This design was run with modified .lib files in place of the original ASAP7 PDK's. Gate delays, capacitances and power were changed (see the excerpt below), so these are not the results of the original ASAP7. The PDK's .lef, .gds and wire RC files are unchanged.

--- src/rtl/buttons_display_ctrl.sv ---
// Two-button LED sequencer: synchronised and debounced buttons drive an IDLE/RUN/PAUSE FSM
// that steps one of four LED patterns at a DIP-selected tick rate.

module bdc_debounce #(
  parameter int DEBOUNCE_CYCLES = 120000
) (
  input  logic clk,
  input  logic rst,
  input  logic raw,
  output logic press
);
  localparam int DW = $clog2(DEBOUNCE_CYCLES + 1);

  logic          s0, s1, deb;
  logic [DW-1:0] cnt;

  always_ff @(posedge clk) begin
    if (rst) begin
      s0    <= 1'b1;
      s1    <= 1'b1;
      deb   <= 1'b1;
      cnt   <= '0;
      press <= 1'b0;
    end else begin
      s0    <= raw;
      s1    <= s0;
      press <= 1'b0;
      if (s1 == deb) begin
        cnt <= '0;
      end else if (cnt == DW'(DEBOUNCE_CYCLES - 1)) begin
        deb   <= s1;
        cnt   <= '0;
        press <= ~s1;  // only the falling (press) edge is an event
      end else begin
        cnt <= cnt + 1'b1;
      end
    end
  end
endmodule

module buttons_display_ctrl #(
  parameter int DEBOUNCE_CYCLES = 120000,
  parameter int TICK_UNIT       = 75000
) (
  input  logic       clk_i,
  input  logic       rst_i,
  input  logic       sw1_i,
  input  logic       sw2_i,
  input  logic [3:0] sw3_i,
  output logic [7:0] led_o,
  output logic [1:0] state_o,
  output logic [1:0] pattern_o,
  output logic       step_o
);
  localparam int PW = $clog2(16 * TICK_UNIT + 1);

  typedef enum logic [1:0] {IDLE = 2'd0, RUN = 2'd1, PAUSE = 2'd2} state_t;

  logic [1:0] raw, press;
  assign raw = {sw2_i, sw1_i};

  for (genvar i = 0; i < 2; i++) begin : g_btn
    bdc_debounce #(.DEBOUNCE_CYCLES(DEBOUNCE_CYCLES)) u_db (
      .clk  (clk_i),
      .rst  (rst_i),
      .raw  (raw[i]),
      .press(press[i])
    );
  end

  logic e1, e2;
  assign e1 = press[0];
  assign e2 = press[1];

  state_t        state_q, state_d;
  logic [1:0]    pattern_q, pattern_d;
  logic [7:0]    led_q, led_d, adv_led;
  logic          dir_q, dir_d, adv_dir;
  logic          step, cnt_clr, tick, reload;
  logic [PW-1:0] cnt_q, period_q, next_period;

  function automatic logic [7:0] seed(input logic [1:0] p);
    case (p)
      2'd1:    seed = 8'h00;
      2'd3:    seed = 8'h55;
      default: seed = 8'h01;
    endcase
  endfunction

  assign next_period = PW'((32'(sw3_i) + 32'd1) * 32'(TICK_UNIT));
  assign tick        = (state_q == RUN) && (cnt_q == period_q - 1'b1);

  // dir=1 means shifting right in the bounce pattern
  always_comb begin
    adv_dir = dir_q;
    case (pattern_q)
      2'd0: adv_led = {led_q[6:0], led_q[7]};
      2'd1: adv_led = led_q + 8'd1;
      2'd2: begin
        adv_led = dir_q ? (led_q >> 1) : (led_q << 1);
        if (adv_led == 8'h80)      adv_dir = 1'b1;
        else if (adv_led == 8'h01) adv_dir = 1'b0;
      end
      default: adv_led = ~led_q;
    endcase
  end

  always_comb begin
    state_d   = state_q;
    pattern_d = pattern_q;
    led_d     = led_q;
    dir_d     = dir_q;
    step      = 1'b0;
    cnt_clr   = 1'b0;
    if (e1 && e2) begin
      state_d   = IDLE;
      pattern_d = 2'd0;
      led_d     = 8'h01;
      dir_d     = 1'b0;
    end else begin
      case (state_q)
        IDLE:  if (e1) state_d = RUN;
        RUN: begin
          if (e1) state_d = PAUSE;
          else if (e2) begin
            pattern_d = pattern_q + 2'd1;
            led_d     = seed(pattern_q + 2'd1);
            dir_d     = 1'b0;
            cnt_clr   = 1'b1;
          end else if (tick) step = 1'b1;
        end
        PAUSE: begin
          if (e1) state_d = RUN;
          else if (e2) step = 1'b1;
        end
        default: state_d = IDLE;
      endcase
    end
    if (step) begin
      led_d = adv_led;
      dir_d = adv_dir;
    end
  end

  assign reload = (state_d == RUN) && ((state_q != RUN) || cnt_clr || tick);

  always_ff @(posedge clk_i) begin
    if (rst_i) begin
      state_q   <= IDLE;
      pattern_q <= 2'd0;
      led_q     <= 8'h01;
      dir_q     <= 1'b0;
      cnt_q     <= '0;
      period_q  <= PW'(TICK_UNIT);
    end else begin
      state_q   <= state_d;
      pattern_q <= pattern_d;
      led_q     <= led_d;
      dir_q     <= dir_d;
      if (reload) begin
        cnt_q    <= '0;
        period_q <= next_period;
      end else if (state_q == RUN) begin
        cnt_q <= cnt_q + 1'b1;
      end
    end
  end

  assign led_o     = led_q;
  assign state_o   = state_q;
  assign pattern_o = pattern_q;
  assign step_o    = step & ~rst_i;
endmodule

--- config.mk ---
export PLATFORM = asap7
export DESIGN_NAME = buttons_display_ctrl
export DESIGN_NICKNAME = d
export VERILOG_FILES = /design/src/rtl/buttons_display_ctrl.sv
export SDC_FILE = /design/constraint.sdc
export NUM_CORES = 1
export LEC_CHECK = 0
export BUFFER_PORTS_ARGS = -buffer_cell BUFx2_ASAP7_75t_R
export CAP_MARGIN = 10
export CORE_MARGIN = 1
export CORE_UTILIZATION = 45
export CORNER = WC
export DETAILED_ROUTE_END_ITERATION = 16
export GPL_ROUTABILITY_DRIVEN = 0
export PLACE_DENSITY = 0.62
export SETUP_SLACK_MARGIN = 50.0
export SLEW_MARGIN = 20
export SYNTH_ARGS = -nofsm -noshare
export SYNTH_HDL_FRONTEND = slang
export SYNTH_HIERARCHICAL = 1
export SYNTH_MINIMUM_KEEP_SIZE = 0
export SYNTH_SLANG_ARGS = --single-unit
export WC_NLDM_LIB_FILES = /design/modified/asap7sc7p5t_AO_RVT_SS_nldm_211120.lib /design/modified/asap7sc7p5t_INVBUF_RVT_SS_nldm_220122.lib /design/modified/asap7sc7p5t_OA_RVT_SS_nldm_211120.lib /design/modified/asap7sc7p5t_SIMPLE_RVT_SS_nldm_211120.lib /design/modified/asap7sc7p5t_SEQ_RVT_SS_nldm_220123.lib
--- constraint.sdc ---
# times in ps, capacitances in fF
create_clock -name clk_i -period 2890 [get_ports clk_i]
set_input_delay 289 -clock clk_i [delete_from_list [all_inputs] [get_ports clk_i]]
set_output_delay 289 -clock clk_i [all_outputs]
set_load 1 [all_outputs]
--- asap7_excerpts/config.mk ---
# From asap7/config.mk (excerpt)
# The design's config.mk overrides what is set with ?=.
export DONT_USE_CELLS          = *x1p*_ASAP7* *xp*_ASAP7*
export DONT_USE_CELLS          += SDF* ICG*
export IO_PLACER_H             ?= M4
export IO_PLACER_V             ?= M5
export PLACE_DENSITY ?= 0.60
export MIN_ROUTING_LAYER       ?= M2
export MIN_CLK_ROUTING_LAYER   ?= M4
export MAX_ROUTING_LAYER       ?= M7
--- asap7_excerpts/tech.lef ---
# From asap7/lef/asap7_tech_1x_201209.lef (excerpt)
LAYER M1
  TYPE ROUTING ;
  DIRECTION VERTICAL ;
  PITCH 0.036 ;
  WIDTH 0.018 ;
END M1
LAYER M2
  TYPE ROUTING ;
  DIRECTION HORIZONTAL ;
  WIDTH 0.018 ;
  PITCH 0.045 0.036 ;
END M2
LAYER M3
  TYPE ROUTING ;
  DIRECTION VERTICAL ;
  PITCH 0.036 ;
  WIDTH 0.018 ;
END M3
LAYER M4
  TYPE ROUTING ;
  DIRECTION HORIZONTAL ;
  PITCH 0.048 ;
  WIDTH 0.024 ;
END M4
LAYER M5
  TYPE ROUTING ;
  DIRECTION VERTICAL ;
  PITCH 0.048 ;
  WIDTH 0.024 ;
END M5
LAYER M6
  TYPE ROUTING ;
  DIRECTION HORIZONTAL ;
  PITCH 0.064 ;
  WIDTH 0.032 ;
END M6
LAYER M7
  TYPE ROUTING ;
  DIRECTION VERTICAL ;
  PITCH 0.064 ;
  WIDTH 0.032 ;
  TYPE ROUTING ;
  DIRECTION VERTICAL ;
END M7
# From asap7/lef/asap7sc7p5t_28_R_1x_220121a.lef (excerpt)
SITE asap7sc7p5t
  CLASS CORE ;
  SIZE 0.054 BY 0.270 ;
END asap7sc7p5t
--- asap7_excerpts/setRC.tcl ---
# From asap7/setRC.tcl (excerpt)
# Resistance in kohm and capacitance in fF, per um of wire. Final timing uses extracted values instead.
set_layer_rc -layer M2 -resistance 4.62311E-02 -capacitance 1.84542E-01
set_layer_rc -layer M3 -resistance 3.63251E-02 -capacitance 1.53955E-01
set_layer_rc -layer M4 -resistance 2.03083E-02 -capacitance 1.89434E-01
set_layer_rc -layer M5 -resistance 1.93005E-02 -capacitance 1.71593E-01
set_layer_rc -layer M6 -resistance 1.18619E-02 -capacitance 1.76146E-01
set_layer_rc -layer M7 -resistance 1.25311E-02 -capacitance 1.47030E-01
set_wire_rc -signal -resistance 3.23151E-02 -capacitance 1.73323E-01
set_wire_rc -clock -resistance 5.13971E-02 -capacitance 1.44549E-01
--- asap7_excerpts/modified/cells.lib ---
/* Modified .lib (not the original ASAP7 values) */
/* An excerpt, not the whole library; the values are the modified ones that the flow read. It holds,
   for a selection of cell families, the type with the most instances after synthesis of run 1. It
   also covers part of the worst setup path after layout of run 1. Delay tables are given for some
   arcs of that path, cut to the rows and columns near its slews and loads. The other tables are
   samples, cut to their first index points. Units and nominal conditions, the same in each file,
   are given once. Other cells, attributes and tables are omitted. */
/* /design/modified/asap7sc7p5t_AO_RVT_SS_nldm_211120.lib (modified) */
library (asap7sc7p5t_AO_RVT_SS_nldm_211120) {
  delay_model : table_lookup;
  capacitive_load_unit (1,ff);
  leakage_power_unit : "1pW";
  time_unit : "1ps";
  voltage_unit : "1V";
  nom_voltage : 0.63;
  lu_table_template (delay_template_7x7_x1) {
    variable_1 : input_net_transition;
    variable_2 : total_output_net_capacitance;
  }
  cell (AO21x1_ASAP7_75t_R) {
    area : 0.08748;
    leakage_power () {
      value : 781.829;
    }
    pin (Y) {
      direction : output;
      function : "(A1 * A2) + (B)";
      max_capacitance : 46.08;
      timing () {
        related_pin : "A1";
        timing_sense : positive_unate;
        timing_type : combinational;
        cell_rise (delay_template_7x7_x1) {
          index_1 ("5, 10, 20");
          index_2 ("0.72, 1.44, 2.88");
          values ( \
            "41.2111, 49.9805, 66.1372", \
            "43.32, 52.0946, 68.249", \
            "47.3988, 56.1162, 72.276" \
          );
        }
      }
    }
    pin (A1) {
      direction : input;
      capacitance : 0.45791;
    }
    pin (A2) {
      direction : input;
      capacitance : 0.470144;
    }
    pin (B) {
      direction : input;
      capacitance : 0.470935;
    }
  }
}
/* /design/modified/asap7sc7p5t_INVBUF_RVT_SS_nldm_220122.lib (modified) */
library (asap7sc7p5t_INVBUF_RVT_SS_nldm_211120) {
  lu_table_template (delay_template_7x7_x1) {
    variable_1 : input_net_transition;
    variable_2 : total_output_net_capacitance;
  }
  power_lut_template (power_template_7x7_x1) {
    variable_1 : input_transition_time;
    variable_2 : total_output_net_capacitance;
  }
  cell (BUFx2_ASAP7_75t_R) {
    area : 0.0729;
    leakage_power () {
      value : 867.514;
    }
    pin (Y) {
      direction : output;
      function : "A";
      max_capacitance : 92.16;
      timing () {
        related_pin : "A";
        timing_sense : positive_unate;
        timing_type : combinational;
        cell_rise (delay_template_7x7_x1) {
          index_1 ("40, 80");
          index_2 ("1.44, 2.88, 5.76");
          values ( \
            "40.3722, 46.1955, 56.8418", \
            "51.5829, 57.5702, 68.356" \
          );
        }
      }
      internal_power () {
        related_pin : "A";
        rise_power (power_template_7x7_x1) {
          index_1 ("5, 10, 20");
          index_2 ("1.44, 2.88");
          values ( \
            "0.136934, 0.143171", \
            "0.135041, 0.141069", \
            "0.130876, 0.135984" \
          );
        }
      }
    }
    pin (A) {
      direction : input;
      capacitance : 0.41533;
    }
  }
  cell (INVx1_ASAP7_75t_R) {
    area : 0.04374;
    leakage_power () {
      value : 431.366;
    }
    pin (Y) {
      direction : output;
      function : "!A";
      max_capacitance : 46.08;
      timing () {
        related_pin : "A";
        timing_sense : negative_unate;
        timing_type : combinational;
        cell_rise (delay_template_7x7_x1) {
          index_1 ("5, 10");
          index_2 ("0.72, 1.44, 2.88");
          values ( \
            "13.4136, 19.7415, 32.2362", \
            "15.8024, 22.1739, 34.683" \
          );
        }
      }
    }
    pin (A) {
      direction : input;
      capacitance : 0.457225;
    }
  }
}
/* /design/modified/asap7sc7p5t_OA_RVT_SS_nldm_211120.lib (modified) */
library (asap7sc7p5t_OA_RVT_SS_nldm_211120) {
  lu_table_template (delay_template_7x7_x1) {
    variable_1 : input_net_transition;
    variable_2 : total_output_net_capacitance;
  }
  cell (OA211x2_ASAP7_75t_R) {
    area : 0.11664;
    leakage_power () {
      value : 1391.73;
    }
    pin (Y) {
      direction : output;
      function : "(A1 * B * C) + (A2 * B * C)";
      max_capacitance : 92.16;
    }
    pin (A1) {
      direction : input;
      capacitance : 0.515871;
    }
    pin (A2) {
      direction : input;
      capacitance : 0.548799;
    }
    pin (B) {
      direction : input;
      capacitance : 0.416034;
    }
    pin (C) {
      direction : input;
      capacitance : 0.427678;
    }
  }
  cell (OAI21x1_ASAP7_75t_R) {
    area : 0.11664;
    pin (Y) {
      direction : output;
      function : "(!A1 * !A2) + (!B)";
      max_capacitance : 46.08;
      timing () {
        related_pin : "A2";
        timing_sense : negative_unate;
        timing_type : combinational;
        cell_rise (delay_template_7x7_x1) {
          index_1 ("80, 160");
          index_2 ("2.88, 5.76");
          values ( \
            "72.594, 103.483", \
            "91.5681, 128.956" \
          );
        }
      }
    }
    pin (A1) {
      direction : input;
      capacitance : 1.17219;
    }
    pin (A2) {
      direction : input;
      capacitance : 0.996778;
    }
    pin (B) {
      direction : input;
      capacitance : 1.33102;
    }
  }
}
/* /design/modified/asap7sc7p5t_SIMPLE_RVT_SS_nldm_211120.lib (modified) */
library (asap7sc7p5t_SIMPLE_RVT_SS_nldm_211120) {
  lu_table_template (delay_template_7x7_x1) {
    variable_1 : input_net_transition;
    variable_2 : total_output_net_capacitance;
  }
  power_lut_template (power_template_7x7_x1) {
    variable_1 : input_transition_time;
    variable_2 : total_output_net_capacitance;
  }
  cell (AND3x1_ASAP7_75t_R) {
    area : 0.08748;
    leakage_power () {
      value : 588.042;
    }
    pin (Y) {
      direction : output;
      function : "(A * B * C)";
      max_capacitance : 46.08;
      timing () {
        related_pin : "C";
        timing_sense : positive_unate;
        timing_type : combinational;
        cell_rise (delay_template_7x7_x1) {
          index_1 ("40, 80, 160");
          index_2 ("2.88, 5.76");
          values ( \
            "74.5527, 99.2276", \
            "83.0631, 107.999", \
            "95.8229, 120.962" \
          );
        }
      }
      internal_power () {
        related_pin : "C";
        rise_power (power_template_7x7_x1) {
          index_1 ("5, 10, 20");
          index_2 ("0.72, 1.44");
          values ( \
            "0.0815787, 0.0846102", \
            "0.0796318, 0.082596", \
            "0.0769199, 0.0796964" \
          );
        }
      }
    }
    pin (A) {
      direction : input;
      capacitance : 0.543181;
    }
    pin (B) {
      direction : input;
      capacitance : 0.506022;
    }
    pin (C) {
      direction : input;
      capacitance : 0.50524;
    }
  }
  cell (NAND2x1_ASAP7_75t_R) {
    area : 0.08748;
    leakage_power () {
      value : 407.96;
    }
    pin (Y) {
      direction : output;
      function : "(!A) + (!B)";
      max_capacitance : 46.08;
      timing () {
        related_pin : "A";
        timing_sense : negative_unate;
        timing_type : combinational;
        cell_rise (delay_template_7x7_x1) {
          index_1 ("5, 10");
          index_2 ("0.72, 1.44");
          values ( \
            "21.1347, 27.8362", \
            "23.4562, 30.2152" \
          );
        }
      }
    }
    pin (A) {
      direction : input;
      capacitance : 0.998891;
    }
    pin (B) {
      direction : input;
      capacitance : 0.9984;
    }
  }
  cell (NOR2x1_ASAP7_75t_R) {
    area : 0.08748;
    leakage_power () {
      value : 649.214;
    }
    pin (Y) {
      direction : output;
      function : "(!A * !B)";
      max_capacitance : 46.08;
      timing () {
        related_pin : "A";
        timing_sense : negative_unate;
        timing_type : combinational;
        cell_rise (delay_template_7x7_x1) {
          index_1 ("5, 10, 20");
          index_2 ("0.72, 1.44");
          values ( \
            "18.1281, 24.1732", \
            "20.2498, 26.3398", \
            "23.9229, 30.0583" \
          );
        }
      }
    }
    pin (A) {
      direction : input;
      capacitance : 0.996617;
    }
    pin (B) {
      direction : input;
      capacitance : 1.01299;
    }
  }
  cell (OR3x1_ASAP7_75t_R) {
    area : 0.08748;
    leakage_power () {
      value : 456.661;
    }
    pin (Y) {
      direction : output;
      function : "(A) + (B) + (C)";
      max_capacitance : 46.08;
    }
    pin (A) {
      direction : input;
      capacitance : 0.626064;
    }
    pin (B) {
      direction : input;
      capacitance : 0.582429;
    }
    pin (C) {
      direction : input;
      capacitance : 0.583023;
    }
  }
  cell (OR5x1_ASAP7_75t_R) {
    area : 0.11664;
    pin (Y) {
      direction : output;
      function : "(A) + (B) + (C) + (D) + (E)";
      max_capacitance : 46.08;
      timing () {
        related_pin : "D";
        timing_sense : positive_unate;
        timing_type : combinational;
        cell_fall (delay_template_7x7_x1) {
          index_1 ("40, 80, 160");
          index_2 ("1.44, 2.88, 5.76");
          values ( \
            "154.366, 175.164, 208.776", \
            "164.925, 185.659, 219.244", \
            "179.389, 201.178, 235.629" \
          );
        }
      }
    }
    pin (A) {
      direction : input;
      capacitance : 0.550686;
    }
    pin (B) {
      direction : input;
      capacitance : 0.495602;
    }
    pin (C) {
      direction : input;
      capacitance : 0.493841;
    }
    pin (D) {
      direction : input;
      capacitance : 0.4953;
    }
    pin (E) {
      direction : input;
      capacitance : 0.537704;
    }
  }
  cell (XOR2x2_ASAP7_75t_R) {
    area : 0.16038;
    leakage_power () {
      value : 1645.77;
    }
    pin (Y) {
      direction : output;
      function : "(A * !B) + (!A * B)";
      max_capacitance : 92.16;
      timing () {
        related_pin : "A";
        timing_sense : positive_unate;
        timing_type : combinational;
        when : "!B";
        cell_rise (delay_template_7x7_x1) {
          index_1 ("5, 10");
          index_2 ("1.44, 2.88");
          values ( \
            "51.5106, 61.0315", \
            "53.7819, 63.2825" \
          );
        }
      }
    }
    pin (A) {
      direction : input;
      capacitance : 0.754057;
    }
    pin (B) {
      direction : input;
      capacitance : 0.802029;
    }
  }
}
/* /design/modified/asap7sc7p5t_SEQ_RVT_SS_nldm_220123.lib (modified) */
library (asap7sc7p5t_SEQ_RVT_SS_nldm_220123) {
  lu_table_template (delay_template_7x7) {
    variable_1 : input_net_transition;
    variable_2 : total_output_net_capacitance;
  }
  power_lut_template (passive_power_template_7x1) {
    variable_1 : input_transition_time;
  }
  cell (DFFHQNx1_ASAP7_75t_R) {
    area : 0.2916;
    leakage_power () {
      value : 2361.18;
    }
    pin (QN) {
      direction : output;
      function : "IQN";
      max_capacitance : 46.08;
      timing () {
        related_pin : "CLK";
        timing_sense : non_unate;
        timing_type : rising_edge;
        cell_fall (delay_template_7x7) {
          index_1 ("40, 80, 160");
          index_2 ("0.72, 1.44, 2.88");
          values ( \
            "141.299, 155.741, 178.508", \
            "159.812, 174.238, 196.996", \
            "185.698, 200.135, 222.955" \
          );
        }
      }
    }
    pin (CLK) {
      direction : input;
      capacitance : 0.464504;
      internal_power () {
        when : "(!D * !QN)";
        fall_power (passive_power_template_7x1) {
          index_1 ("5, 10, 20");
          values ( \
            "0.640849, 0.637863, 0.632045" \
          );
        }
      }
    }
    pin (D) {
      direction : input;
      capacitance : 0.545715;
    }
    ff (IQN,IQNN) {
      clocked_on : "CLK";
      next_state : "!D";
    }
  }
}
The following results are with the modified .lib, not the original.
==> Word-level counts from Yosys, hierarchy flattened <==
Cells that the tools add are included.
{ "word_totals": {"reg_bits": 94, "latch_bits": 0, "ram_bits": 0, "romBits": 0, "in_bits": 8, "out_inout_bits": 13, "elab_cells": 102, "n_memories": 0} }
{ "classes": {"addsub": 7, "multipliers": 1, "n_div": 0, "magnitude_cmp": 0, "eq_ne": 18, "shift": 0, "n_mux": 29, "bitwise": 10, "n_reduce_logical": 21} }
{ "ops": {"columns": ["op", "count"], "rows": [
  ["8-bit two-way mux", 6],
  ["17-bit by 1-bit adder with 17-bit output (second input constant)", 2],
  ["17-bit == test (second input constant)", 2],
  ["8-bit case mux with 3 select lines", 1],
  ["21-bit by 1-bit adder with 21-bit output (second input constant)", 1],
  ["21-bit == test", 1],
  ["21-bit by 1-bit subtractor with 21-bit output (second input constant)", 1],
  ["5-bit by 14-bit multiplier with 18-bit output (second input constant)", 1],
  ["1-bit two-way mux", 16],
  ["7-bit case mux with 2 select lines", 1],
  ["3-bit OR reduction", 4],
  ["8-bit by 1-bit adder with 8-bit output (second input constant)", 1],
  ["2-bit by 1-bit == test with 1-bit output (second input constant)", 4],
  ["8-bit by 1-bit == test with 1-bit output (second input constant)", 1],
  ["8-bit == test (second input constant)", 1],
  ["1-bit inverter", 8],
  ["8-bit inverter", 1],
  ["2-bit == test (second input constant)", 3],
  ["2-bit two-way mux", 3],
  ["3-bit AND reduction", 2],
  ["3-bit nonzero test", 2],
  ["2-bit OR reduction", 3],
  ["4-bit by 1-bit adder with 5-bit output (second input constant)", 1],
  ["5-bit AND reduction", 1],
  ["12 further kinds", 19]
]} }

==> Longest topological paths before layout <==
Gate-level depths: netlist of run 1.
{ "logic_depth": {"ltp_word": 10, "ltp_mapped": 10, "ltp_nobuf": 7} }

==> Hierarchy <==
The synthesis of run 1 kept the hierarchy.
{ "by_module_without_submodules": {"columns": ["mod", "instances", "cells_per_inst", "area_each_um2", "seq_area_each_um2"], "rows": [
  ["buttons_display_ctrl", 1, 411, 48.901, 14.288],
  ["bdc_debounce", 2, 102, 13.968, 6.124]
]} }

==> Least setup slack after synthesis of run 1 <==
No wires, ideal clock.
{ "synth_path": {"path_type": "reg2reg", "startpoint": "reg cnt_q[6]", "endpoint": "reg cnt_q[20]", "setup_time_ps": 50.9, "t_arrival_ps": 1075.5, "required_time_ps": 2839.1, "setup_slack_ps": 1763.6, "path_stages_with_launch": 8, "path_buffers": 0, "period_less_slack_ps": 1126.4, "cell_sequence": "DFFHQNx1 OR4x1 OR5x1 OR5x1 OR4x1 OR4x1 XOR2x2 AND2x2"} }
{ "synth_between": {"elab_chain_len": 5, "elab_cells_between_ends": 6, "cone_classes": "add/sub (1); eq/ne (1); reduce/logical (4)"} }
{ "synth_rtl": {"columns": ["item", "line", "rtl"], "rows": [
  ["start: declaration", "80", "logic [PW-1:0] cnt_q, period_q, next_period;"],
  ["start signal: assignment", "164", "cnt_q <= cnt_q + 1'b1;"],
  ["branches (longest 5 deep; another with 21-bit by 1-bit adder with 21-bit output)", null, null]
]} }
Several ways; the timed one is not identified.
A chain may end at the register's enable or synchronous reset.

==> Worst setup path after layout of run 1 <==
{ "layout_path": {"startpoint": "reg cnt_q[0]", "endpoint": "out step_o"} }
{ "layout_between": {"elab_chain_len": 8} }
{ "layout_rtl": {"columns": ["item", "line", "rtl"], "rows": [
  ["21-bit == test", "91", "assign tick = (state_q == RUN) && (cnt_q == period_q - 1'b1);"],
  ["1-bit logical AND", "91", null],
  ["1-bit two-way mux", "130", "end else if (tick) step = 1'b1;"],
  ["1-bit two-way mux", "125", "else if (e2) begin"],
  ["1-bit two-way mux", "124", "if (e1) state_d = PAUSE;"],
  ["1-bit case mux with 2 select lines", "121", "case (state_q)"],
  ["1-bit two-way mux", "115", "if (e1 && e2) begin"],
  ["1-bit bitwise AND", "172", "assign step_o = step & ~rst_i;"],
  ["end: declaration", "53", "output logic step_o"]
]} }
No other way between the ends.

==> Use of the excerpt's cells after synthesis of run 1 <==
{ "synth_cells_by_type": {"columns": ["lib_cell", "count", "area_um2"], "rows": [
  ["DFFHQNx1", 91, 26.536],
  ["BUFx2", 55, 4.010],
  ["INVx1", 53, 2.318],
  ["AND3x1", 45, 3.937],
  ["NAND2x1", 39, 3.412],
  ["OR3x1", 37, 3.237],
  ["OA211x2", 30, 3.499],
  ["AO21x1", 25, 2.187],
  ["OAI21x1", 24, 2.799],
  ["XOR2x2", 18, 2.887],
  ["NOR2x1", 12, 1.050],
  ["OR5x1", 10, 1.166],
  ["types not in the excerpt (21)", 176, 19.800],
  ["total", 615, 76.837]
]} }

==> Worst setup path after layout of run 1, arc by arc <==
With extracted wires. A load is pins plus wire; the timer also models wire resistance, so a delay can differ from the table's value at that load.
{ "layout_path_start": {"path_type": "reg2out", "launch_clk_at_ps": 103.4} }
{ "layout_path_arcs": {"columns": ["lib_cell", "arc", "edges", "wire_delay_in_ps", "in_slew_ps", "load_fF", "arc_delay_ps"], "rows": [
  ["DFFHQNx1", "CLK->QN", "rise->fall", 0.0, 46.2, 2.78, 179.7],
  ["OR2x2", "A->Y", "fall->fall", 0.2, 94.3, 2.08, 104.8],
  ["OR4x1", "D->Y", "fall->fall", 0.3, 42.9, 4.62, 166.9],
  ["OR5x1", "D->Y", "fall->fall", 0.4, 123.0, 3.11, 196.5],
  ["OAI21x1", "A2->Y", "fall->rise", 0.5, 99.4, 5.00, 100.8],
  ["AND3x1", "C->Y", "rise->rise", 0.6, 149.5, 3.34, 97.9],
  ["BUFx2", "A->Y", "rise->rise", 0.5, 77.0, 1.28, 50.0]
]} }
{ "layout_capture": {"t_arrival_ps": 1002.7, "required_time_ps": 2601.0, "setup_slack_ps": 1598.3} }

The following results are with the modified .lib, not the original.
==> results.tsv, run 1 <==
stage	metric	value	unit
status	run status	finished clean	
worst_setup_path	Max stage delay on crit path	197	ps
sta	final hold viol count	0	
power_and_ir_drop	cell leakage power	576	nW
logic_synthesis	Synth Area per Inst	0.125	sq um
sta	Slew Limit Fails	0	
clocking	worst-skew pair later-pin latency	104	ps
worst_setup_path	Reg2Reg Launch Point	cnt_q[3]	
global_route	largest net degree at the start of global routing	25	
logic_synthesis	synthesized flop and latch total	91	
clocking	post-CTS setup buffers	0	
final_layout	fin cells	690	
worst_setup_path	CP max-delay cell	OR5x1	
global_route	first-pass GRT wire length	2.18	mm
logic_synthesis	post-synthesis compound-gate area fraction	21.9	%
logic_synthesis	adder-cell share of the synthesized area	0	%
sta	fmax	0.774	GHz
floorplanning	die height	15.1	microns
clocking	clk root buf	BUFx4	
sta	crit path time final	1292	ps
floorplanning	Site Rows	48	
placed_design	DP Wirelength	950	microns
floorplanning	Die ar.	227	sq um
detailed_routing	DRC	0	
clocking	CTS max path bufs	2	
logic_synthesis	Synth area leader	DFFHQNx1	
clocking	hold buffer count at cts	0	
detailed_routing	WL M3	640	microns
hold_path	HP Start	g_btn[0].u_db/s0	
sta	RSZ-0062 raised after global routing	no	
logic_synthesis	Top FF cell, synth	DFFHQNx1	
sta	final clock skew	7.37	ps
logic_synthesis	Unique masters post-synth	33	
final_layout	share of post-route cells with drive strength above 1	31.0	%
power_and_ir_drop	PwrDens	808	nW/um^2
logic_synthesis	top cell type's share of synthesized area	34.5	%
detailed_routing	M4 routed WL	96	microns
final_layout	Nets	599	
power_and_ir_drop	Max VDD drop	0.278	mV
worst_setup_path	Worst Reg-to-Reg Cells	7	
worst_setup_path	worst setup path start	cnt_q[0]	
floorplanning	Die X	15.1	microns
clocking	# resized after CTS	0	
logic_synthesis	register area share after synthesis	34.5	%
worst_setup_path	CP Capture Type	output port	
logic_synthesis	Ys Warns	34	
sta	actual slew at the worst max-slew pin	224	ps
floorplanning	Core ar.	169	sq um
detailed_routing	Starting DRT DRC Count	148	
global_route	GRT Total Usage	7.17	%
clocking	CTS clk-pin slew, worst paths	47	ps
detailed_routing	Routed M2 length	566	microns
worst_setup_path	CP Max Fanout	7	
logic_synthesis	synthesized netlist cell count	615	
clocking	total clock buffers created by CTS	9	
sta	Slew HR	30.1	%
detailed_routing	via-per-instance ratio	7.51	
clocking	TritonCTS clock tree	built	
detailed_routing	via count	5181	
worst_setup_path	WS Path Type	reg2out	
worst_setup_path	Critical Path AT	1003	ps
detailed_routing	router iterations before antenna repair	4	
logic_synthesis	XOR/XNOR Fraction of Synth Area	6.26	%
global_route	vias in the first global route	4683	
detailed_routing	WL per Instance	1.93	microns
hold_path	worst hold path class	reg2reg	
logic_synthesis	post-synth net total	623	
sta	Final period util	44.7	%
job	Max Cap Viol	0	
clocking	htree depth	3	
final_layout	antenna cell count	0	
detailed_routing	drt total wl	1.33	mm
logic_synthesis	simple-gate share of the synthesized area	28.0	%
clocking	clock sinks	91	
final_layout	Synth-to-Final Area Change	3.36	%
worst_setup_path	Critical Path RT	2601	ps
logic_synthesis	Post-synth top cells	DFFHQNx1, BUFx2, INVx1	
final_layout	final core occ	47.1	%
logic_synthesis	Syn Std Cell Area	76.8	sq um
logic_synthesis	most common cell in the netlist	DFFHQNx1	
logic_synthesis	main combinational cell family by area after synthesis	simple AND/OR/NAND/NOR gates	
floorplanning	I/O pins	21	
sta	setup_tns	0	ps
detailed_routing	Post-DRT Antenna Nets	0	
logic_synthesis	fraction of registers with async set/reset	0	%
placed_design	IO buf count	20	
sta	final setup fails	0	
worst_setup_path	startpoint class of the critical path	flop	
placed_design	placed instance count	676	
global_route	Remaining Overflow, GRT	0	
worst_setup_path	worst path cell trace	OR2x2 -> OR4x1 -> OR5x1 -> OAI21x1 -> AND3x1 -> BUFx2	
floorplanning	Initial Util	45.6	%
hold_path	depth of the worst hold-timing path	1	
logic_synthesis	ranking of synthesized cells by area	DFFHQNx1, BUFx2, AND3x1	
==> path summary, 6_finish.rpt <==
path	slack, ps	endpoint
worst max-delay path	1598	step_o
worst min register to register	121	g_btn[0].u_db/s1
worst max register to register	1664	cnt_q[20]
worst min-delay path	121	g_btn[0].u_db/s1
==> cells in the final DEF (no fill, tap or decap), drive strengths merged, types with 13 or more instances in the layout <==
| cell type | netlist | layout |
|---|---|---|
| AND2 | 37 | 37 |
| AND3 | 47 | 47 |
| AO21 | 25 | 25 |
| AOI21 | 13 | 13 |
| BUF | 63 | 40 |
| DFFHQN | 91 | 91 |
| INV | 53 | 53 |
| NAND2 | 39 | 39 |
| OA21 | 23 | 23 |
| OA211 | 30 | 30 |
| OAI21 | 24 | 24 |
| OR3 | 37 | 37 |
| OR4 | 27 | 27 |
| XOR2 | 18 | 18 |
==> layout make-up <==
cell class	count	area, sq um
multi-input combinational	408	43.2
inverter	53	2.32
tap	96	2.80
timing repair buffer	28	2.16
sequential	91	26.6
clock buffer	12	1.76
fill	848	89.2
clock inverter	2	0.671
==> state kept, by name (all words and copies together), names as in the netlist <==
signal            flops
cnt_q                21
dir_q                 1
g_btn.u_db/cnt       34
g_btn.u_db/deb        2
g_btn.u_db/press      2
g_btn.u_db/s0         2
g_btn.u_db/s1         2
led_o                 8
pattern_o             2
period_q             15
state_o               2
==> critical path, delay by kind of cell (launching register included) <==
kind	cells	cell delay [ps]
compound gates	1	101
simple gates	4	566
buf+inv	1	50
flops	1	180
==> cell families after synthesis <==
group	count (synthesis)
AO/OA/AOI/OAI	145
XOR/XNOR	30
buffers and inverters	116
flip-flops	91
AND/OR/NAND/NOR	233
==> report_power, final <==
part	switching, mW	total (mW)	leakage, nW	internal [mW]
clock	0.0100	0.0199	17.9	0.00985
combinational	0.00107	0.00263	378	0.00118
sequential	0.0000706	0.0416	180	0.0414
==> through the flow <==
step,setup WS [ps],cell area (sq um),total power [mW],hold slack (ps)
floorplan,1764,76.8,0.0459,121
global placement,1687,77.0,0.0461,122
detailed placement,1676,77.0,0.0461,122
CTS,1594,79.4,0.0645,122
global route,1562,79.4,0.0654,126
finish,1598,79.4,0.0641,121
==> routing by layer <==
| metal | GRT usage (%) | part of all wire (%) |
|---|---|---|
| M2 | 17.4 | 42 |
| M3 | 13.6 | 48 |
| M4 | 2.23 | 7.2 |
| M5 | 1.72 | 2.1 |
| M6 | 0 | 0 |
| M7 | 0 | 0 |
No activity file was read; power rests on OpenSTA's default activity.
==> inputs of run 2 (changes only) <==
==> constraint.sdc (replaced) <==
# times in ps, capacitances in fF
create_clock -name clk_i -period 1326 [get_ports clk_i]
set_input_delay 132.6 -clock clk_i [delete_from_list [all_inputs] [get_ports clk_i]]
set_output_delay 132.6 -clock clk_i [all_outputs]
set_load 1 [all_outputs]
The following results are with the modified .lib, not the original.
==> results.tsv, run 2 (synthesis results as in run 1) <==
stage	metric	value	unit
sta	final setup fails	0	
final_layout	max reg flops	34	
detailed_routing	via-per-instance ratio	7.53	
placed_design	DP Wirelength	950	microns
detailed_routing	DRC	0	
worst_setup_path	WS Path Type	reg2reg	
placed_design	pre-CTS setup slack	138	ps
clocking	TritonCTS clock tree	built	
sta	final hold viol count	0	
sta	final clock skew	7.98	ps
sta	Slew Limit Fails	0	
final_layout	fin cells	692	
detailed_routing	M4 routed WL	105	microns
status	run status	finished clean	
floorplanning	die height	15.1	microns
clocking	# resized after CTS	0	
worst_setup_path	Critical Path AT	1267	ps
floorplanning	Die X	15.1	microns
sta	Final period util	90.2	%
power_and_ir_drop	clock network fraction of design power	26.6	%
final_layout	Nets	599	
power_and_ir_drop	cell leakage power	572	nW
clocking	CTS clk-pin slew, worst paths	50	ps
detailed_routing	drt total wl	1.33	mm
detailed_routing	Post-DRT Antenna Nets	0	
final_layout	commonest non-fill, non-tap cells in the layout	DFFHQNx1, INVx1, AND3x1	
global_route	Global Route M3 Usage	14.0	%
sta	actual slew at the worst max-slew pin	223	ps
final_layout	Most flops, register	g_btn.u_db/cnt	
power_and_ir_drop	P_int	0.105	mW
global_route	GR Util M2	17.0	%
detailed_routing	router iterations before antenna repair	4	
clocking	htree depth	3	
worst_setup_path	Max stage delay on crit path	198	ps
worst_setup_path	worst path cell trace	OR4x1 -> OR5x1 -> OR5x1 -> OR4x1 -> OR4x1 -> XOR2x2 -> AND2x2	
sta	final hold slack	67.2	ps
clocking	hold buffer count at cts	0	
global_route	first-pass GRT wire length	2.17	mm
sta	worst setup margin	130	ps
final_layout	share of post-route cells with drive strength above 1	31.0	%
worst_setup_path	Critical Path RT	1398	ps
detailed_routing	WL per Instance	1.92	microns
worst_setup_path	CP Capture Type	flop	
worst_setup_path	CP max-delay cell	OR5x1	
sta	RSZ-0062 raised after global routing	no	
sta	Slew HR	30.2	%
placed_design	placed instance count	676	
worst_setup_path	most used cell, CP	OR4x1	
detailed_routing	Routed M2 length	546	microns
floorplanning	Core ar.	169	sq um
clocking	post-CTS setup buffers	0	
hold_path	worst hold path class	in2reg	
sta	setup_tns	0	ps
global_route	largest net degree at the start of global routing	25	
clocking	clock sinks	91	
global_route	GRT Total Usage	7.18	%
power_and_ir_drop	Switching Power	0.0252	mW
clocking	worst-skew pair later-pin latency	106	ps
power_and_ir_drop	PwrDens	1650	nW/um^2
worst_setup_path	startpoint class of the critical path	flop	
clocking	CTS max path bufs	2	
global_route	vias in the first global route	4745	
global_route	M4 usage	2.64	%
detailed_routing	WL M3	657	microns
final_layout	most common cell after layout, fill and taps aside	DFFHQNx1	
power_and_ir_drop	Max VDD drop	0.566	mV
floorplanning	Initial Util	45.6	%
sta	fmax	0.836	GHz
power_and_ir_drop	part of the power in registers	69.3	%
floorplanning	Site Rows	48	
final_layout	antenna cell count	0	
final_layout	largest registers	g_btn.u_db/cnt (34), cnt_q (21), period_q (15)	
clocking	clk root buf	BUFx4	
worst_setup_path	CP Max Fanout	5	
detailed_routing	Starting DRT DRC Count	196	
global_route	GRT busiest layer	M2	
floorplanning	I/O pins	21	
global_route	Remaining Overflow, GRT	0	
placed_design	IO buf count	20	
detailed_routing	via count	5209	
job	Max Cap Viol	0	
floorplanning	Die ar.	227	sq um
sta	crit path time final	1196	ps
power_and_ir_drop	Comb pwr share	4.1	%
clocking	total clock buffers created by CTS	9	
final_layout	Synth-to-Final Area Change	2.77	%
power_and_ir_drop	Net Sw Frac	19.3	%
## run 2: changes by cell type in the layout (fill, tap and decap cells not counted)
cell          previous run  this run
BUFx10                   2         0
INVx5                    0         1
CKINVDCx5p33             1         0
INVx3                    0         3
INVx1                   53        54
CKINVDCx6p67             1         2
BUFx24                   1         0
## run 2: per-stage QoR
| step | power (mW) | util, % | cell area [sq um] |
|---|---|---|---|
| 2_1_floorplan | 0.0993 | - | 76.8 |
| 3_3_place_gp | 0.0998 | 45.6 | 77.0 |
| 3_5_place_dp | 0.0998 | 45.6 | 77.0 |
| 4_1_cts | 0.131 | 46.8 | 79.0 |
| 5_1_grt | 0.133 | 46.8 | 79.0 |
| 6_report | 0.131 | 46.8 | 79.0 |
## run 2: power by group through the flow
| stage | combinational (mW) | sequential, mW | clock, mW |
|---|---|---|---|
| after floorplan | 0.00478 | 0.0945 | 0 |
| after global placement | 0.00523 | 0.0945 | 0 |
| after detailed placement | 0.00530 | 0.0945 | 0 |
| after CTS | 0.00530 | 0.0905 | 0.0354 |
| after global routing | 0.00551 | 0.0906 | 0.0373 |
| final | 0.00529 | 0.0905 | 0.0347 |
## run 2: cell type report
type / count / area [sq um]
clock buffer: 9 / 0.919
clock inverter: 7 / 1.06
fill: 880 / 89.7
inverter: 53 / 2.32
multi-input combinational: 408 / 43.2
sequential: 91 / 26.6
tap: 96 / 2.80
timing repair buffer: 28 / 2.16
## run 2: critical path, delay by kind of cell (launching register included)
family	cells	cell delay, ps
flops	1	197
xor+xnor	1	98
simple gates	6	866
## run 2: per-layer routing
layer,part of all wire (%),up-vias
M5,1.4,0
M6,0,0
M1,-,2092
M2,41,2868
M4,7.9,20
M7,0,-
M3,49,229
## run 2: final timing paths
check / slack [ps] / depth (start not counted) / from / to
worst max-delay path: 130 / 7 / cnt_q[4] / cnt_q[20]
worst min-delay path: 67 / 2 / sw2_i / g_btn[1].u_db/s0
worst max register to register: 130 / 7 / cnt_q[4] / cnt_q[20]
worst min register to register: 122 / 1 / g_btn[0].u_db/s0 / g_btn[0].u_db/s1
==> inputs of run 3 (changes only) <==
--- a/config.mk
+++ b/config.mk
@@ -13,6 +13,7 @@
 export DETAILED_ROUTE_END_ITERATION = 16
 export GPL_ROUTABILITY_DRIVEN = 0
 export PLACE_DENSITY = 0.62
+export REMOVE_ABC_BUFFERS = 1
 export SETUP_SLACK_MARGIN = 50.0
 export SLEW_MARGIN = 20
 export SYNTH_ARGS = -nofsm -noshare
The following results are with the modified .lib, not the original.
==> results.tsv, run 3 (synthesis results as in run 1) <==
stage	metric	value	unit
floorplanning	I/O pins	21	
detailed_routing	via-per-instance ratio	7.51	
power_and_ir_drop	Design Power	0.145	mW
detailed_routing	router iterations before antenna repair	4	
clocking	# resized after CTS	0	
placed_design	DP Wirelength	945	microns
clocking	htree depth	3	
detailed_routing	Post-DRT Antenna Nets	0	
sta	final clock skew	6.86	ps
clocking	TritonCTS clock tree	built	
detailed_routing	DRC	0	
job	Max Cap Viol	0	
final_layout	max reg flops	34	
placed_design	IO buf count	20	
clocking	clock sinks	91	
sta	Slew Limit Fails	0	
sta	Final period util	90.7	%
sta	RSZ-0062 raised after global routing	no	
floorplanning	Die X	15.1	microns
final_layout	Most flops, register	g_btn.u_db/cnt	
worst_setup_path	Critical Path AT	1273	ps
status	run status	finished clean	
sta	actual slew at the worst max-slew pin	220	ps
floorplanning	Core ar.	169	sq um
detailed_routing	Routed M2 length	563	microns
global_route	largest net degree at the start of global routing	25	
power_and_ir_drop	cell leakage power	580	nW
floorplanning	die height	15.1	microns
power_and_ir_drop	Max VDD drop	0.613	mV
final_layout	antenna cell count	0	
clocking	post-CTS setup buffers	0	
worst_setup_path	CP Max Fanout	5	
detailed_routing	M4 routed WL	76	microns
final_layout	Synth-to-Final Area Change	3.62	%
sta	setup_tns	0	ps
global_route	Remaining Overflow, GRT	0	
detailed_routing	WL M3	663	microns
sta	final hold viol count	0	
clocking	CTS clk-pin slew, worst paths	47	ps
final_layout	most common cell after layout, fill and taps aside	DFFHQNx1	
worst_setup_path	Critical Path RT	1397	ps
final_layout	share of post-route cells with drive strength above 1	30.9	%
final_layout	largest registers	g_btn.u_db/cnt (34), cnt_q (21), period_q (15)	
clocking	CTS max path bufs	2	
detailed_routing	WL per Instance	1.92	microns
detailed_routing	drt total wl	1.33	mm
worst_setup_path	startpoint class of the critical path	flop	
detailed_routing	Starting DRT DRC Count	138	
final_layout	commonest non-fill, non-tap cells in the layout	DFFHQNx1, INVx1, AND3x1	
clocking	clk root buf	BUFx4	
final_layout	Nets	599	
clocking	hold buffer count at cts	0	
sta	final setup fails	0	
sta	fmax	0.832	GHz
floorplanning	Die ar.	227	sq um
sta	Slew HR	31.2	%
power_and_ir_drop	PwrDens	1820	nW/um^2
hold_path	worst hold path class	in2reg	
detailed_routing	via count	5198	
sta	crit path time final	1202	ps
global_route	vias in the first global route	4789	
clocking	total clock buffers created by CTS	9	
clocking	worst-skew pair later-pin latency	104	ps
worst_setup_path	CP Capture Type	flop	
global_route	first-pass GRT wire length	2.18	mm
floorplanning	Site Rows	48	
worst_setup_path	WS Path Type	reg2reg	
floorplanning	Initial Util	45.6	%
global_route	GRT Total Usage	7.14	%
-- run 3: cell count changes in the layout (fill, tap and decap cells not counted), sizes merged --
cell,previous run,this run
BUF,37,41
INV,58,55
CKINVDC,2,1
-- run 3: stage by stage --
| stage | cells | utilization (%) | hold WS (ps) | setup WS, ps | area (sq um) |
|---|---|---|---|---|---|
| 2_1_floorplan | 552 | - | 119 | 160 | 72.0 |
| 3_3_place_gp | 676 | 45.6 | 123 | 149 | 77.0 |
| 3_5_place_dp | 676 | 45.6 | 123 | 136 | 77.0 |
| 4_1_cts | 692 | 47.2 | 67.9 | 127 | 79.6 |
| 5_1_grt | 692 | 47.2 | 62.2 | 103 | 79.6 |
| 6_report | 692 | 47.2 | 72.2 | 124 | 79.6 |
-- run 3: worst paths after layout --
path / start / to / slack, ps / cells after the start
max: cnt_q[4] / cnt_q[20] / 124 / 7
min: sw1_i / g_btn[0].u_db/s0 / 72 / 2
max reg2reg: cnt_q[4] / cnt_q[20] / 124 / 7
min reg2reg: g_btn[1].u_db/s0 / g_btn[1].u_db/s1 / 115 / 1
-- run 3: layout make-up --
| class | instances | area, sq um |
|---|---|---|
| Fill cell | 803 | 89.0 |
| Tap cell | 96 | 2.80 |
| Clock inverter | 3 | 0.437 |
| Inverter | 53 | 2.32 |
| Timing Repair Buffer | 28 | 2.16 |
| Sequential cell | 91 | 26.6 |
| Clock buffer | 13 | 2.20 |
| Multi-Input combinational cell | 408 | 43.2 |
-- run 3: per-layer routing --
| layer | track usage (%) | part of all wire [%] | vias to the layer above |
|---|---|---|---|
| M7 | 0 | 0 | - |
| M6 | 0 | 0 | 0 |
| M5 | 1.87 | 2.0 | 0 |
| M4 | 1.93 | 5.7 | 30 |
| M3 | 14.3 | 50 | 213 |
| M2 | 16.6 | 42 | 2863 |
| M1 | - | - | 2092 |
-- run 3: power by group --
group          total, mW  internal, mW  switching [mW]
clock network     0.0492        0.0271          0.0221
registers         0.0905        0.0902        0.000146
logic            0.00531       0.00257         0.00236
-- run 3: critical path: stages (launching register included) --
cell      delay, ps
DFFHQNx1        197
OR4x1           139
OR5x1           176
OR5x1           199
OR4x1           173
OR4x1           145
XOR2x2           98
AND2x2           40
